[src/rtl/modbus_rtu_pkg.sv]
// Modbus RTU framer shared constants, FSM encodings and timing helpers.
// t15/t35 return silence thresholds in clk cycles for a given clock and baud.
package modbus_rtu_pkg;

   localparam logic [15:0] CRC_INIT = 16'hFFFF;
   localparam logic [15:0] CRC_POLY = 16'hA001;

   typedef logic [2:0] state_t;

   localparam state_t ST_STARTUP = 3'd0;
   localparam state_t ST_IDLE    = 3'd1;
   localparam state_t ST_RECV    = 3'd2;
   localparam state_t ST_GAP     = 3'd3;
   localparam state_t ST_DISCARD = 3'd4;
   localparam state_t ST_DONE    = 3'd5;

   // Above 19200 baud the character-based timing is replaced by
   // fixed 750 us / 1750 us silences.
   function automatic logic [31:0] t15(
      input longint unsigned clk_hz,
      input longint unsigned baud
   );
      longint unsigned tc;
      tc = (clk_hz * 64'd11) / baud;
      if (baud > 64'd19200)
         return 32'((clk_hz * 64'd750) / 64'd1000000);
      return 32'((tc * 64'd3) / 64'd2);
   endfunction

   function automatic logic [31:0] t35(
      input longint unsigned clk_hz,
      input longint unsigned baud
   );
      longint unsigned tc;
      tc = (clk_hz * 64'd11) / baud;
      if (baud > 64'd19200)
         return 32'((clk_hz * 64'd1750) / 64'd1000000);
      return 32'((tc * 64'd7) / 64'd2);
   endfunction

endpackage

[src/rtl/modbus_rtu_framer_crc16.sv]
// CRC-16/MODBUS single-byte update, reflected, LSB first.
// Ports: crc_in running CRC, data next byte, crc_out updated CRC.
module modbus_crc16
   import modbus_rtu_pkg::*;
(
   input  logic [15:0] crc_in,
   input  logic [7:0]  data,
   output logic [15:0] crc_out
);

   logic [15:0] c;

   always_comb begin
      c = crc_in ^ {8'h00, data};
      for (int i = 0; i < 8; i++) begin
         if (c[0])
            c = (c >> 1) ^ CRC_POLY;
         else
            c = c >> 1;
      end
      crc_out = c;
   end

endmodule

[src/rtl/modbus_rtu_framer.sv]
// Modbus RTU receive framer: t1.5/t3.5 silence framing, on-the-fly CRC,
// byte forwarding and a registered end-of-frame status pulse.
// Ports: clk, rst_n (async low); rx_data/rx_valid/rx_enable byte input;
//   byte_data/byte_valid/byte_index forwarded bytes; frame_done strobe with
//   frame_len, crc_ok, err_gap, err_overflow held until next frame_done;
//   frame_count wrapping count of completed frames.
module modbus_rtu_framer
   import modbus_rtu_pkg::*;
#(
   parameter int unsigned ClkFrequency = 12000000,
   parameter int unsigned Baud         = 9600,
   parameter int unsigned MAX_LEN      = 64
) (
   input  logic       clk,
   input  logic       rst_n,
   input  logic [7:0] rx_data,
   input  logic       rx_valid,
   input  logic       rx_enable,
   output logic [7:0] byte_data,
   output logic       byte_valid,
   output logic [7:0] byte_index,
   output logic       frame_done,
   output logic [7:0] frame_len,
   output logic       crc_ok,
   output logic       err_gap,
   output logic       err_overflow,
   output logic [7:0] frame_count
);

   localparam logic [31:0] T15 =
      t15(64'(ClkFrequency), 64'(Baud));
   localparam logic [31:0] T35 =
      t35(64'(ClkFrequency), 64'(Baud));
   localparam logic [7:0]  MAX_L = 8'(MAX_LEN);

   state_t      state;
   logic [31:0] timer;
   logic [15:0] crc;
   logic [15:0] crc_sel;
   logic [15:0] crc_nx;
   logic [7:0]  len;
   logic        gap_f;
   logic        ovf_f;
   logic        acc;
   logic        len_full;
   logic        finish;

   assign acc      = rx_valid & rx_enable;
   assign len_full = (len == MAX_L);

   // An accepted byte always wins over an expiring silence timer.
   assign finish = !acc && (timer == T35) &&
                   ((state == ST_GAP) || (state == ST_DISCARD));

   // First byte of a frame seeds the CRC from the init value.
   always_comb begin
      crc_sel = crc;
      if ((state == ST_IDLE) || (state == ST_DONE))
         crc_sel = CRC_INIT;
   end

   modbus_crc16 u_crc (
      .crc_in  (crc_sel),
      .data    (rx_data),
      .crc_out (crc_nx)
   );

   always_ff @(posedge clk or negedge rst_n) begin
      if (!rst_n) begin
         state        <= ST_STARTUP;
         timer        <= '0;
         crc          <= CRC_INIT;
         len          <= '0;
         gap_f        <= 1'b0;
         ovf_f        <= 1'b0;
         byte_data    <= '0;
         byte_valid   <= 1'b0;
         byte_index   <= '0;
         frame_done   <= 1'b0;
         frame_len    <= '0;
         crc_ok       <= 1'b0;
         err_gap      <= 1'b0;
         err_overflow <= 1'b0;
         frame_count  <= '0;
      end else begin
         byte_valid <= 1'b0;
         frame_done <= 1'b0;

         if (acc)
            timer <= '0;
         else if (timer != T35)
            timer <= timer + 32'd1;

         case (state)
            ST_STARTUP: begin
               if (!acc && (timer == T35))
                  state <= ST_IDLE;
            end
            ST_IDLE, ST_DONE: begin
               if (acc) begin
                  state      <= ST_RECV;
                  crc        <= crc_nx;
                  len        <= 8'd1;
                  gap_f      <= 1'b0;
                  ovf_f      <= 1'b0;
                  byte_valid <= 1'b1;
                  byte_data  <= rx_data;
                  byte_index <= 8'd0;
               end else begin
                  state <= ST_IDLE;
               end
            end
            ST_RECV: begin
               if (acc) begin
                  if (len_full) begin
                     ovf_f <= 1'b1;
                     state <= ST_DISCARD;
                  end else begin
                     crc        <= crc_nx;
                     len        <= len + 8'd1;
                     byte_valid <= 1'b1;
                     byte_data  <= rx_data;
                     byte_index <= len;
                  end
               end else if (timer == T15) begin
                  state <= ST_GAP;
               end
            end
            ST_GAP: begin
               if (acc) begin
                  gap_f <= 1'b1;
                  state <= ST_DISCARD;
                  if (len_full)
                     ovf_f <= 1'b1;
                  else
                     len <= len + 8'd1;
               end else if (finish) begin
                  state <= ST_DONE;
               end
            end
            ST_DISCARD: begin
               if (acc) begin
                  if (len_full)
                     ovf_f <= 1'b1;
                  else
                     len <= len + 8'd1;
               end else if (finish) begin
                  state <= ST_DONE;
               end
            end
            default: state <= ST_STARTUP;
         endcase

         if (finish) begin
            frame_done   <= 1'b1;
            frame_len    <= len;
            crc_ok       <= (crc == 16'h0000) && (len >= 8'd4) &&
                            !gap_f && !ovf_f;
            err_gap      <= gap_f;
            err_overflow <= ovf_f;
            frame_count  <= frame_count + 8'd1;
         end
      end
   end

endmodule

[config.mk]
export PLATFORM = asap7
export DESIGN_NAME = modbus_rtu_framer
export DESIGN_NICKNAME = d
export VERILOG_FILES = /design/src/rtl/modbus_rtu_pkg.sv /design/src/rtl/modbus_rtu_framer_crc16.sv /design/src/rtl/modbus_rtu_framer.sv
export SDC_FILE = /design/constraint.sdc
export NUM_CORES = 1
export LEC_CHECK = 0
export BUFFER_PORTS_ARGS = -buffer_cell BUFx2_ASAP7_75t_R
export CORE_AREA = 3 3 17.7 17.9
export CORNER = TC
export CTS_BUF_LIST = BUFx4_ASAP7_75t_R
export CTS_CLUSTER_DIAMETER = 10
export CTS_CLUSTER_SIZE = 28
export DETAILED_ROUTE_END_ITERATION = 12
export DIE_AREA = 0 0 20.7 20.9
export PLACE_DENSITY = 0.49
export SLEW_MARGIN = 20
export SYNTH_ARGS = -nofsm -noshare
export SYNTH_HDL_FRONTEND = slang
export SYNTH_SLANG_ARGS = --single-unit
[constraint.sdc]
# times in ps, capacitances in fF
create_clock -name clk -period 475 [get_ports clk]
set_input_delay 47.5 -clock clk [delete_from_list [all_inputs] [get_ports clk]]
set_output_delay 47.5 -clock clk [all_outputs]
set_load 1 [all_outputs]
* Yosys cells after proc, flatten, opt, wreduce, memory -nomap -nowiden
Cells that the tools add are included.
Word-level totals: register bits after elaboration 98, bits of input ports 12, output and inout bits 37
Operators by class: add/subtract/negate cells 3, order comparisons 1, eq/ne operators 20, mux-type cells 47, bitwise operators 10, reduce and logical (&&, ||, !) cells 23
Operators with widths (number):
- $mux W16 | 12
- $mux W8 | 9
- $mux W32 | 2
- $pmux W8 S2 | 3
- $add A32 B1 Y32 const B | 1
- $eq A32 B15 Y1 const B | 1
- $eq A32 B16 Y1 const B | 1
- $ne A32 B16 Y1 const B | 1
- $pmux W16 S2 | 1
- $not A2 Y3 | 8
- $mux W3 | 7
- $add A8 B1 Y8 const B | 2
- $logic_not A16 Y1 | 1
- $reduce_and A4 Y1 | 4
- $xor A16 B8 Y16 | 1
- $pmux W3 S5 | 1
- $ne A2 B2 Y1 const B | 7
- $eq A8 B7 Y1 const B | 1
- $ge A8 B3 Y1 const B | 1
- $mux W1 | 8
- $reduce_bool A2 Y1 | 4
- $eq A3 B2 Y1 const B | 2
- $eq A3 B3 Y1 const B | 2
- $ne A3 B3 Y1 const B | 2
- 12 further kinds | 22

* Logic depth before layout (Yosys ltp)
Gate-level depths: netlist of the first run.
depth in word-level cells 23, mapped depth 9

* By module
From an unflattened synthesis of the first run, not the netlist that was laid out.
Unflattened totals: cell total of the unflattened synthesis 511, area total of the unflattened synthesis 76.180 um^2
Modules (own cells, without submodules):
- modbus_rtu_framer | times used 1, cells an instance 481, area an instance 71.719 um^2, sequential area each 37.150 um^2
- modbus_crc16 | times used 1, cells an instance 30, area an instance 4.461 um^2, sequential area each 0.000 um^2

* Worst setup path after synthesis of the first run
No wires, ideal clock.
kind flip-flop to flip-flop, start reg timer[0], end reg timer[31], library setup time 18.5 ps, arrival time 413.8 ps, required time 456.5 ps, slack 42.6 ps, cell stages (with the launch flop) 9, path through DFFASRHQNx1 > OR4x2 > OR4x1 > BUFx3 > OR5x1 > OR4x1 > OR4x1 > XOR2x2 > AND2x4
On the way: cells in the longest elaborated chain, start to end 3
RTL lines:
- start: declaration | line modbus_rtu_framer.sv:37 | logic [31:0] timer;
- start signal: assignment | line modbus_rtu_framer.sv:92 | timer <= timer + 32'd1;
- $add A32 B1 Y32 | line modbus_rtu_framer.sv:92
- $mux W32 | line modbus_rtu_framer.sv:91 | else if (timer != T35)
- $mux W32 | line modbus_rtu_framer.sv:89 | if (acc)
Several ways; a longest one is shown, not always the timed one. The select of a mux whose other input is x is not followed. A chain may end at the register's enable or synchronous reset.

* Worst setup path after layout of the first run
start reg timer[1], end reg timer[31]
Same word-level chain as after synthesis.

==> results.sh, run 1 <==
export IMPL_avgSynthCellArea_sq_um=0.151
export IMPL_seq_area_sq_um=37.1
export IMPL_synth_xor_area_share=0.0951
export IMPL_hp_class="in2reg"
export IMPL_worst_hold_path_num_cells=2
export IMPL_grt_pass1_vias=4486
export IMPL_cts_root_buffer="BUFx4"
export IMPL_clock_latency_ps=69
export IMPL_diodes=0
export IMPL_critPathTopFamily="simple AND/OR/NAND/NOR gates"
export IMPL_routed_wl_microns=1510
export IMPL_drtPass1Iterations=3
export IMPL_wl_m3_microns=677
export IMPL_core_area_sq_um=213
export IMPL_final_util=0.410
export IMPL_multi_input_area_sq_um=33.6
export IMPL_cpPeakStageDelay_ps=81
export IMPL_cts_setup_buffers=0
export IMPL_synth_comb_area_leader="simple AND/OR/NAND/NOR gates"
export IMPL_grt_max_degree=60
export IMPL_critPathLaunchType="register"
export IMPL_wl_m4_microns=91
export IMPL_layout_drive_gt1_share=0.287
export IMPL_layout_nets=665
export IMPL_syn_inst=492
export IMPL_grt_overflow=0
export IMPL_finalSetupViolations=0
export IMPL_fillers=1141
export IMPL_ant_nets=0
export IMPL_path_max_fanout=7
export IMPL_drc_errors=0
export IMPL_die_w_microns=20.7
export IMPL_final_setup_tns_ps=0
export IMPL_synth_compound_area_share=0.108
export IMPL_cp_cell_sequence="OR4x2, OR4x1, OR5x1, OR4x1, OR4x1, XOR2x2, AND2x4"
export IMPL_required_ps=527
export IMPL_cpMostUsedCell="OR4x1"
export IMPL_initial_utilization=0.348
export IMPL_clkTransAtPathRegs_ps=28
export IMPL_synth_fa_ha_area_frac=0
export IMPL_max_clock_freq_ghz=2.32
export IMPL_detail_route_wl_per_cell_microns=1.96
export IMPL_crit_type="reg2reg"
export IMPL_min_delay_start="rx_data[0]"
export IMPL_ys_seq_area_frac=0.501
export IMPL_hold_viol=0
export IMPL_whs_endpoint="byte_data[0]"
export IMPL_maxSlewHeadroom=0.639
export IMPL_finalWeightedCongestion=0.518
export IMPL_regToRegSetupSlack_ps=44
export IMPL_cts_tree="built"
export IMPL_ios=49
export IMPL_r2r_end="timer[31]"
export IMPL_r2r_cells=7
export IMPL_m2_length_microns=694
export IMPL_status="finished, final reports clean"
export IMPL_clockBufferDepth=2
export IMPL_avgViaCountPerCell=6.44
export IMPL_cts_sinks=98
export IMPL_ir_drop_v=0.00303
export IMPL_cp_depth=7
export IMPL_rr_startpoint="timer[1]"
export IMPL_fin_skew_ps=6.85
export IMPL_period_share=0.907
export IMPL_synth_warnings=1
export IMPL_end_kind="register"
export IMPL_rows=54
export IMPL_portBuffers=48
export IMPL_cts_htree_levels=3
export IMPL_cts_buffers_inserted=9
export IMPL_area_delta_synth_final_pct=18.0
export IMPL_grt_setup_unrepaired="false"
export IMPL_track_usage=0.0425
export IMPL_crit_buf_inv=0
export IMPL_ys_types=25
export IMPL_die_area_sq_um=433
export IMPL_p_leak_nw=61.7
export IMPL_vias=4934
export IMPL_p_per_area_nw_per_um2=8870
export IMPL_dp_hpwl_microns=1110
export IMPL_final_min_clock_period_ps=431
export IMPL_drv_cap=0
export IMPL_tightestPinTransition_ps=115
export IMPL_ys_ff_latch=98
export IMPL_arrival_ps=483
export IMPL_slowest_stage="DFFASRHQNx1"
export IMPL_grt_pass1_wl_microns=2390
export IMPL_die_y_microns=20.9
export IMPL_slew_viol_final=0
export IMPL_drtIter0Drc=158
export IMPL_syn_cell_area_sq_um=74.2
export IMPL_yosys_area_share_simple=0.250
## synthesized netlist by cell type
cell         instances  area [sq um]
AOI21x1              8         0.933
OR3x1               32          2.80
NOR2x1              14          1.22
XNOR2x2             32          5.13
NAND2x1             40          3.50
OR4x1               10          1.02
TIEHIx1              1        0.0437
DFFASRHQNx1         98          37.1
INVx1               53          2.32
BUFx3                1        0.0875
OA21x2              19          1.94
AND2x2              26          2.27
OR4x2                1         0.117
BUFx2               14          1.02
OR2x2               14          1.22
AND4x1              12          1.22
AO32x1               1         0.117
XOR2x2              12          1.92
OAI21x1             18          2.10
AND2x4               1         0.146
OR5x1                5         0.583
AND5x1               8         0.933
AO21x1              33          2.89
NOR3x1               1         0.160
AND3x1              38          3.32
## flip-flops by register name, summed over array words and instances (netlist names), 3 cells and up
| register | count |
|---|---|
| state | 3 |
| byte_index | 8 |
| frame_count | 8 |
| len | 8 |
| timer | 32 |
| frame_len | 8 |
| crc | 16 |
| byte_data | 8 |
## cell type report
type | count | share of cell area
sequential | 98 | 0.424
clock inverter | 6 | 0.00583
tap | 108 | 0.0360
tie | 98 | 0.0490
inverter | 53 | 0.0265
multi-input combinational | 325 | 0.383
clock buffer | 10 | 0.0117
timing repair buffer | 68 | 0.0631
## metal layers
| layer | global-route usage | vias to the layer above |
|---|---|---|
| M7 | 0 | - |
| M6 | 0 | 0 |
| M5 | 0.0127 | 2 |
| M4 | 0.0123 | 36 |
| M3 | 0.0771 | 178 |
| M2 | 0.105 | 2847 |
| M1 | - | 1871 |
## power breakdown
part	total [mW]	switching (mW)	internal [mW]
sequential	0.305	0.0598	0.245
combinational	0.341	0.155	0.185
clock	0.131	0.0866	0.0442
total	0.776	0.302	0.474
## timing repair
item / CTS / global route
hold buffers: 4 / 6
gates resized for setup: 0 / 0
hold endpoints to repair: 4 / 18
## layout by cell type (no fill, tap or decap), drive strengths merged
cell type	n
XOR2	12
OAI21	18
AND5	8
INV	59
NOR2	14
NOR3	1
AND4	12
TIEHI	98
AO21	33
NAND2	40
OR2	14
OA21	19
AND3	38
DFFASRHQN	98
XNOR2	32
AO32	1
AOI21	8
AND2	27
OR3	32
OR5	5
BUF	78
OR4	11
## cell families after synthesis
| kind of cell | count (synthesis) |
|---|---|
| DFF | 98 |
| xor gates and xnor gates | 44 |
| buffers and inverters | 68 |
| other | 1 |
| AOI/OAI and AO/OA | 79 |
| and+or+nand+nor | 202 |
## through the flow
stage	area, sq um	setup WS [ps]	cells	hold slack (ps)	power [mW]
6_report	87.5	44.0	766	5.79	0.776
5_1_grt	87.5	34.7	766	1.08	0.812
4_1_cts	86.5	43.7	758	0.849	0.782
3_5_place_dp	84.7	47.6	738	56.7	0.651
3_3_place_gp	84.7	51.5	738	56.7	0.649
2_1_floorplan	78.4	42.6	589	20.8	0.593
## how the worst max path moves through the flow
stage                     startpoint         to  slack (ps)
after floorplan             timer[0]  timer[31]          43
after global placement      timer[0]  timer[31]          51
after detailed placement    timer[1]  timer[31]          48
after CTS                   timer[1]  timer[31]          44
after global routing        timer[1]  timer[31]          35
final                       timer[1]  timer[31]          44
No activity file was read; power rests on OpenSTA's default activity.
==> run 2: changes to the inputs <==
Settings changed: RECOVER_POWER set to 25.
==> results.sh, run 2 (synthesized netlist as in run 1, its figures left out) <==
export IMPL_status="finished, final reports clean"
export IMPL_area_delta_synth_final_pct=17.3
export IMPL_power_switching_mw=0.302
export IMPL_track_usage=0.0425
export IMPL_die_area_sq_um=433
export IMPL_ir_drop_v=0.00303
export IMPL_drtPass1Iterations=3
export IMPL_p_total_mw=0.775
export IMPL_grt_overflow=0
export IMPL_drc_errors=0
export IMPL_cts_tree="built"
export IMPL_cts_sinks=98
export IMPL_drv_cap=0
export IMPL_clkTransAtPathRegs_ps=29
export IMPL_arrival_ps=482
export IMPL_fin_skew_ps=6.96
export IMPL_ant_nets=0
export IMPL_required_ps=527
export IMPL_m2_length_microns=697
export IMPL_critPathLaunchType="register"
export IMPL_crit_type="reg2reg"
export IMPL_core_area_sq_um=213
export IMPL_drtIter0Drc=150
export IMPL_hp_class="in2reg"
export IMPL_final_cell_mix="98 x DFFASRHQNx1, 98 x TIEHIx1, 62 x BUFx2"
export IMPL_seqPwrFrac=0.393
export IMPL_dp_hpwl_microns=1110
export IMPL_maxSlewHeadroom=0.556
export IMPL_slew_viol_final=0
export IMPL_clock_latency_ps=69
export IMPL_grt_pass1_wl_microns=2390
export IMPL_max_clock_freq_ghz=2.32
export IMPL_grt_pass1_vias=4486
export IMPL_ctsResizeCount=0
export IMPL_tightestPinTransition_ps=142
export IMPL_cts_root_buffer="BUFx4"
export IMPL_finalWeightedCongestion=0.518
export IMPL_reg_top3="timer: 32 flops, crc: 16 flops"
export IMPL_portBuffers=48
export IMPL_die_y_microns=20.9
export IMPL_layout_drive_gt1_share=0.287
export IMPL_cts_htree_levels=3
export IMPL_cts_buffers_inserted=9
export IMPL_final_min_clock_period_ps=430
export IMPL_end_kind="register"
export IMPL_path_max_fanout=7
export IMPL_combPwrFrac=0.438
export IMPL_internal_power_mw=0.473
export IMPL_largest_register="timer"
export IMPL_initial_utilization=0.348
export IMPL_final_setup_tns_ps=0
export IMPL_switching_share=0.390
export IMPL_vias=4941
export IMPL_period_share=0.906
export IMPL_p_per_area_nw_per_um2=8900
export IMPL_clockBufferDepth=2
export IMPL_wl_m3_microns=678
export IMPL_place_area_sq_um=84.7
export IMPL_die_w_microns=20.7
export IMPL_wl_m4_microns=92
export IMPL_avgViaCountPerCell=6.45
export IMPL_detail_route_wl_per_cell_microns=1.97
export IMPL_largest_reg_flops=32
export IMPL_clockPowerShare=0.169
export IMPL_final_area_sq_um=87.0
export IMPL_hold_viol=0
export IMPL_p_leak_nw=60.8
export IMPL_diodes=0
export IMPL_layout_nets=665
export IMPL_grt_setup_unrepaired="false"
export IMPL_ios=49
export IMPL_routed_wl_microns=1510
export IMPL_finalSetupViolations=0
export IMPL_grt_max_degree=60
export IMPL_rows=54
run 2: cell count changes in the layout (fill, tap and decap cells not counted):
cell	change
BUFx12f	-1
BUFx16f	-1
BUFx2	+5
BUFx3	-3
run 2: power by group through the flow:
stage	sequential (mW)	combinational, mW	clock [mW]
after floorplan	0.295	0.299	0
after global placement	0.311	0.338	0
after detailed placement	0.311	0.340	0
after CTS	0.305	0.342	0.135
after global routing	0.309	0.359	0.143
final	0.305	0.339	0.131
run 2: layout make-up:
cell class	count	area [sq um]
inverter	53	2.32
sequential	98	37.1
tap	108	3.15
fill	1143	126
tie	98	4.29
clock buffer	10	1.02
clock inverter	6	0.510
timing repair buffer	68	5.04
multi-input combinational	325	33.6
run 2: final timing paths:
path	endpoint	from	slack, ps	cells after the start
min	byte_data[0]	rx_data[0]	5	2
max	timer[31]	timer[1]	45	7
min reg2reg	byte_index[0]	byte_index[0]	55	1
min in group asynchronous	frame_count[7]	rst_n	29	4
max in group asynchronous	crc[6]	rst_n	276	5
max reg2reg	timer[31]	timer[1]	45	7
run 2: routing by layer:
| layer | global-route usage | share of wire |
|---|---|---|
| M7 | 0 | 0 |
| M2 | 0.105 | 0.46 |
| M5 | 0.0127 | 0.027 |
| M3 | 0.0771 | 0.45 |
| M4 | 0.0123 | 0.061 |
| M6 | 0 | 0 |
run 2: critical path, stage by stage, from the launching register on:
cell and delay [ps]:
DFFASRHQNx1 81, OR4x2 63, OR4x1 45, OR5x1 66, OR4x1 58, OR4x1 48, XOR2x2 37, AND2x4 18
run 2: repair_timing:
| action | in CTS | in global routing |
|---|---|---|
| endpoints found under the hold margin | 4 | 18 |
| setup buffers | 0 | 0 |
| hold buffers | 4 | 6 |
run 2: per-stage QoR:
stage / hold slack (ps) / setup WS (ps) / cells / utilization
2_1_floorplan: 20.8 / 42.6 / 589 / -
3_3_place_gp: 56.7 / 51.5 / 738 / 0.397
3_5_place_dp: 56.7 / 47.6 / 738 / 0.397
4_1_cts: 0.849 / 43.7 / 758 / 0.405
5_1_grt: 1.08 / 34.7 / 766 / 0.408
6_report: 5.45 / 44.6 / 766 / 0.408
==> run 3: changes to the inputs <==
==> constraint.sdc (replaced) <==
# times in ps, capacitances in fF
create_clock -name clk -period 475 [get_ports clk]
set_input_delay 0 -clock clk [delete_from_list [all_inputs] [get_ports clk]]
set_output_delay 0 -clock clk [all_outputs]
set_load 1 [all_outputs]
==> results.sh, run 3 (synthesized netlist as in run 1, its figures left out) <==
export IMPL_routed_wl_microns=1530
export IMPL_final_cell_mix="98 x DFFASRHQNx1, 98 x TIEHIx1, 85 x BUFx2"
export IMPL_final_util=0.417
export IMPL_tightestPinTransition_ps=239
export IMPL_portBuffers=48
export IMPL_clockBufferDepth=2
export IMPL_clkTransAtPathRegs_ps=31
export IMPL_hp_class="in2reg"
export IMPL_finalHoldWorstSlack_ps=3.87
export IMPL_grt_overflow=0
export IMPL_period_share=0.924
export IMPL_detail_route_wl_per_cell_microns=1.93
export IMPL_clock_latency_ps=67
export IMPL_final_area_sq_um=88.9
export IMPL_p_per_area_nw_per_um2=8880
export IMPL_cts_htree_levels=3
export IMPL_dp_hpwl_microns=1100
export IMPL_slew_viol_final=0
export IMPL_hold_viol=0
export IMPL_finalWeightedCongestion=0.548
export IMPL_vias=4898
export IMPL_reg_top3="timer: 32 flops, crc: 16 flops"
export IMPL_arrival_ps=490
export IMPL_grt_max_degree=55
export IMPL_cpPeakStageDelay_ps=83
export IMPL_area_delta_synth_final_pct=19.9
export IMPL_drtIter0Drc=118
export IMPL_final_min_clock_period_ps=439
export IMPL_max_clock_freq_ghz=2.28
export IMPL_p_leak_nw=62.7
export IMPL_diodes=0
export IMPL_track_usage=0.0430
export IMPL_end_kind="register"
export IMPL_core_area_sq_um=213
export IMPL_largest_reg_flops=32
export IMPL_cts_sinks=98
export IMPL_status="finished, final reports clean"
export IMPL_maxSlewHeadroom=0.252
export IMPL_grt_setup_unrepaired="false"
export IMPL_layout_drive_gt1_share=0.313
export IMPL_cts_buffers_inserted=9
export IMPL_crit_type="reg2reg"
export IMPL_die_w_microns=20.7
export IMPL_drc_errors=0
export IMPL_rows=54
export IMPL_cts_tree="built"
export IMPL_fin_skew_ps=5.48
export IMPL_cpMostUsedCell="OR4x1"
export IMPL_avgViaCountPerCell=6.19
export IMPL_cts_setup_buffers=0
export IMPL_ant_nets=0
export IMPL_die_area_sq_um=433
export IMPL_cp_cell_sequence="OR4x2, OR4x1, OR5x1, OR4x1, OR4x1, XOR2x2, AND2x4"
export IMPL_largest_register="timer"
export IMPL_path_max_fanout=7
export IMPL_required_ps=525
export IMPL_initial_utilization=0.348
export IMPL_place_area_sq_um=84.8
export IMPL_drv_cap=0
export IMPL_drtPass1Iterations=3
export IMPL_finalSetupViolations=0
export IMPL_grt_pass1_vias=4661
export IMPL_ios=49
export IMPL_layout_nets=690
export IMPL_grt_pass1_wl_microns=2430
export IMPL_final_setup_tns_ps=0
export IMPL_ir_drop_v=0.00271
export IMPL_die_y_microns=20.9
export IMPL_cts_root_buffer="BUFx4"
export IMPL_critPathLaunchType="register"
export IMPL_slowest_stage="DFFASRHQNx1"
==> run 3: per-layer routing <==
metal  vias to the layer above  track usage  wire length (microns)
M7                           -            0                      0
M6                           0            0                      0
M5                           0       0.0108                     36
M4                          33       0.0142                     96
M3                         164       0.0817                    707
M2                        2780        0.103                    688
M1                        1921            -                      -
==> run 3: final cells by class <==
| cell class | count | area, sq um |
|---|---|---|
| clock buffer | 10 | 1.02 |
| clock inverter | 6 | 0.525 |
| fill | 1138 | 124 |
| inverter | 53 | 2.32 |
| multi-input combinational | 325 | 33.6 |
| sequential | 98 | 37.1 |
| tap | 108 | 3.15 |
| tie | 98 | 4.29 |
| timing repair buffer | 93 | 6.90 |
==> run 3: timing repair <==
action / CTS / global route
resized for setup: 0 / 0
endpoints found under the hold margin: 56 / 0
hold buffers: 36 / 0
==> run 3: per-stage QoR <==
step	setup slack (ps)	power, mW	cells
2_1_floorplan	42.6	0.593	589
3_3_place_gp	49.5	0.650	739
3_5_place_dp	44.3	0.652	739
4_1_cts	37.4	0.799	791
5_1_grt	25.4	0.826	791
6_report	36.0	0.789	791
==> run 3: where the power goes <==
group          leakage (nW)  internal (mW)  switching (mW)  total, mW
sequential             15.2          0.245          0.0592      0.304
clock                  1.81         0.0444          0.0870      0.131
combinational          45.7          0.196           0.158      0.354
total                  62.7          0.485           0.304      0.789
==> run 3: worst paths after layout <==
check,from,endpoint,slack [ps],cells after the start
worst max-delay path,timer[0],timer[31],36,7
worst min-delay path,rx_valid,timer[10],4,4
worst max register to register,timer[0],timer[31],36,7
worst min register to register,byte_index[1],byte_index[1],55,1
max in group asynchronous,rst_n,timer[18],362,6
min in group asynchronous,rst_n,frame_len[6],34,6
==> run 3: critical path: cells and delay by family, from the launching register on <==
family	cells	cell delay (ps)
AND/OR/NAND/NOR	6	299
XOR/XNOR	1	38
flip-flops	1	83
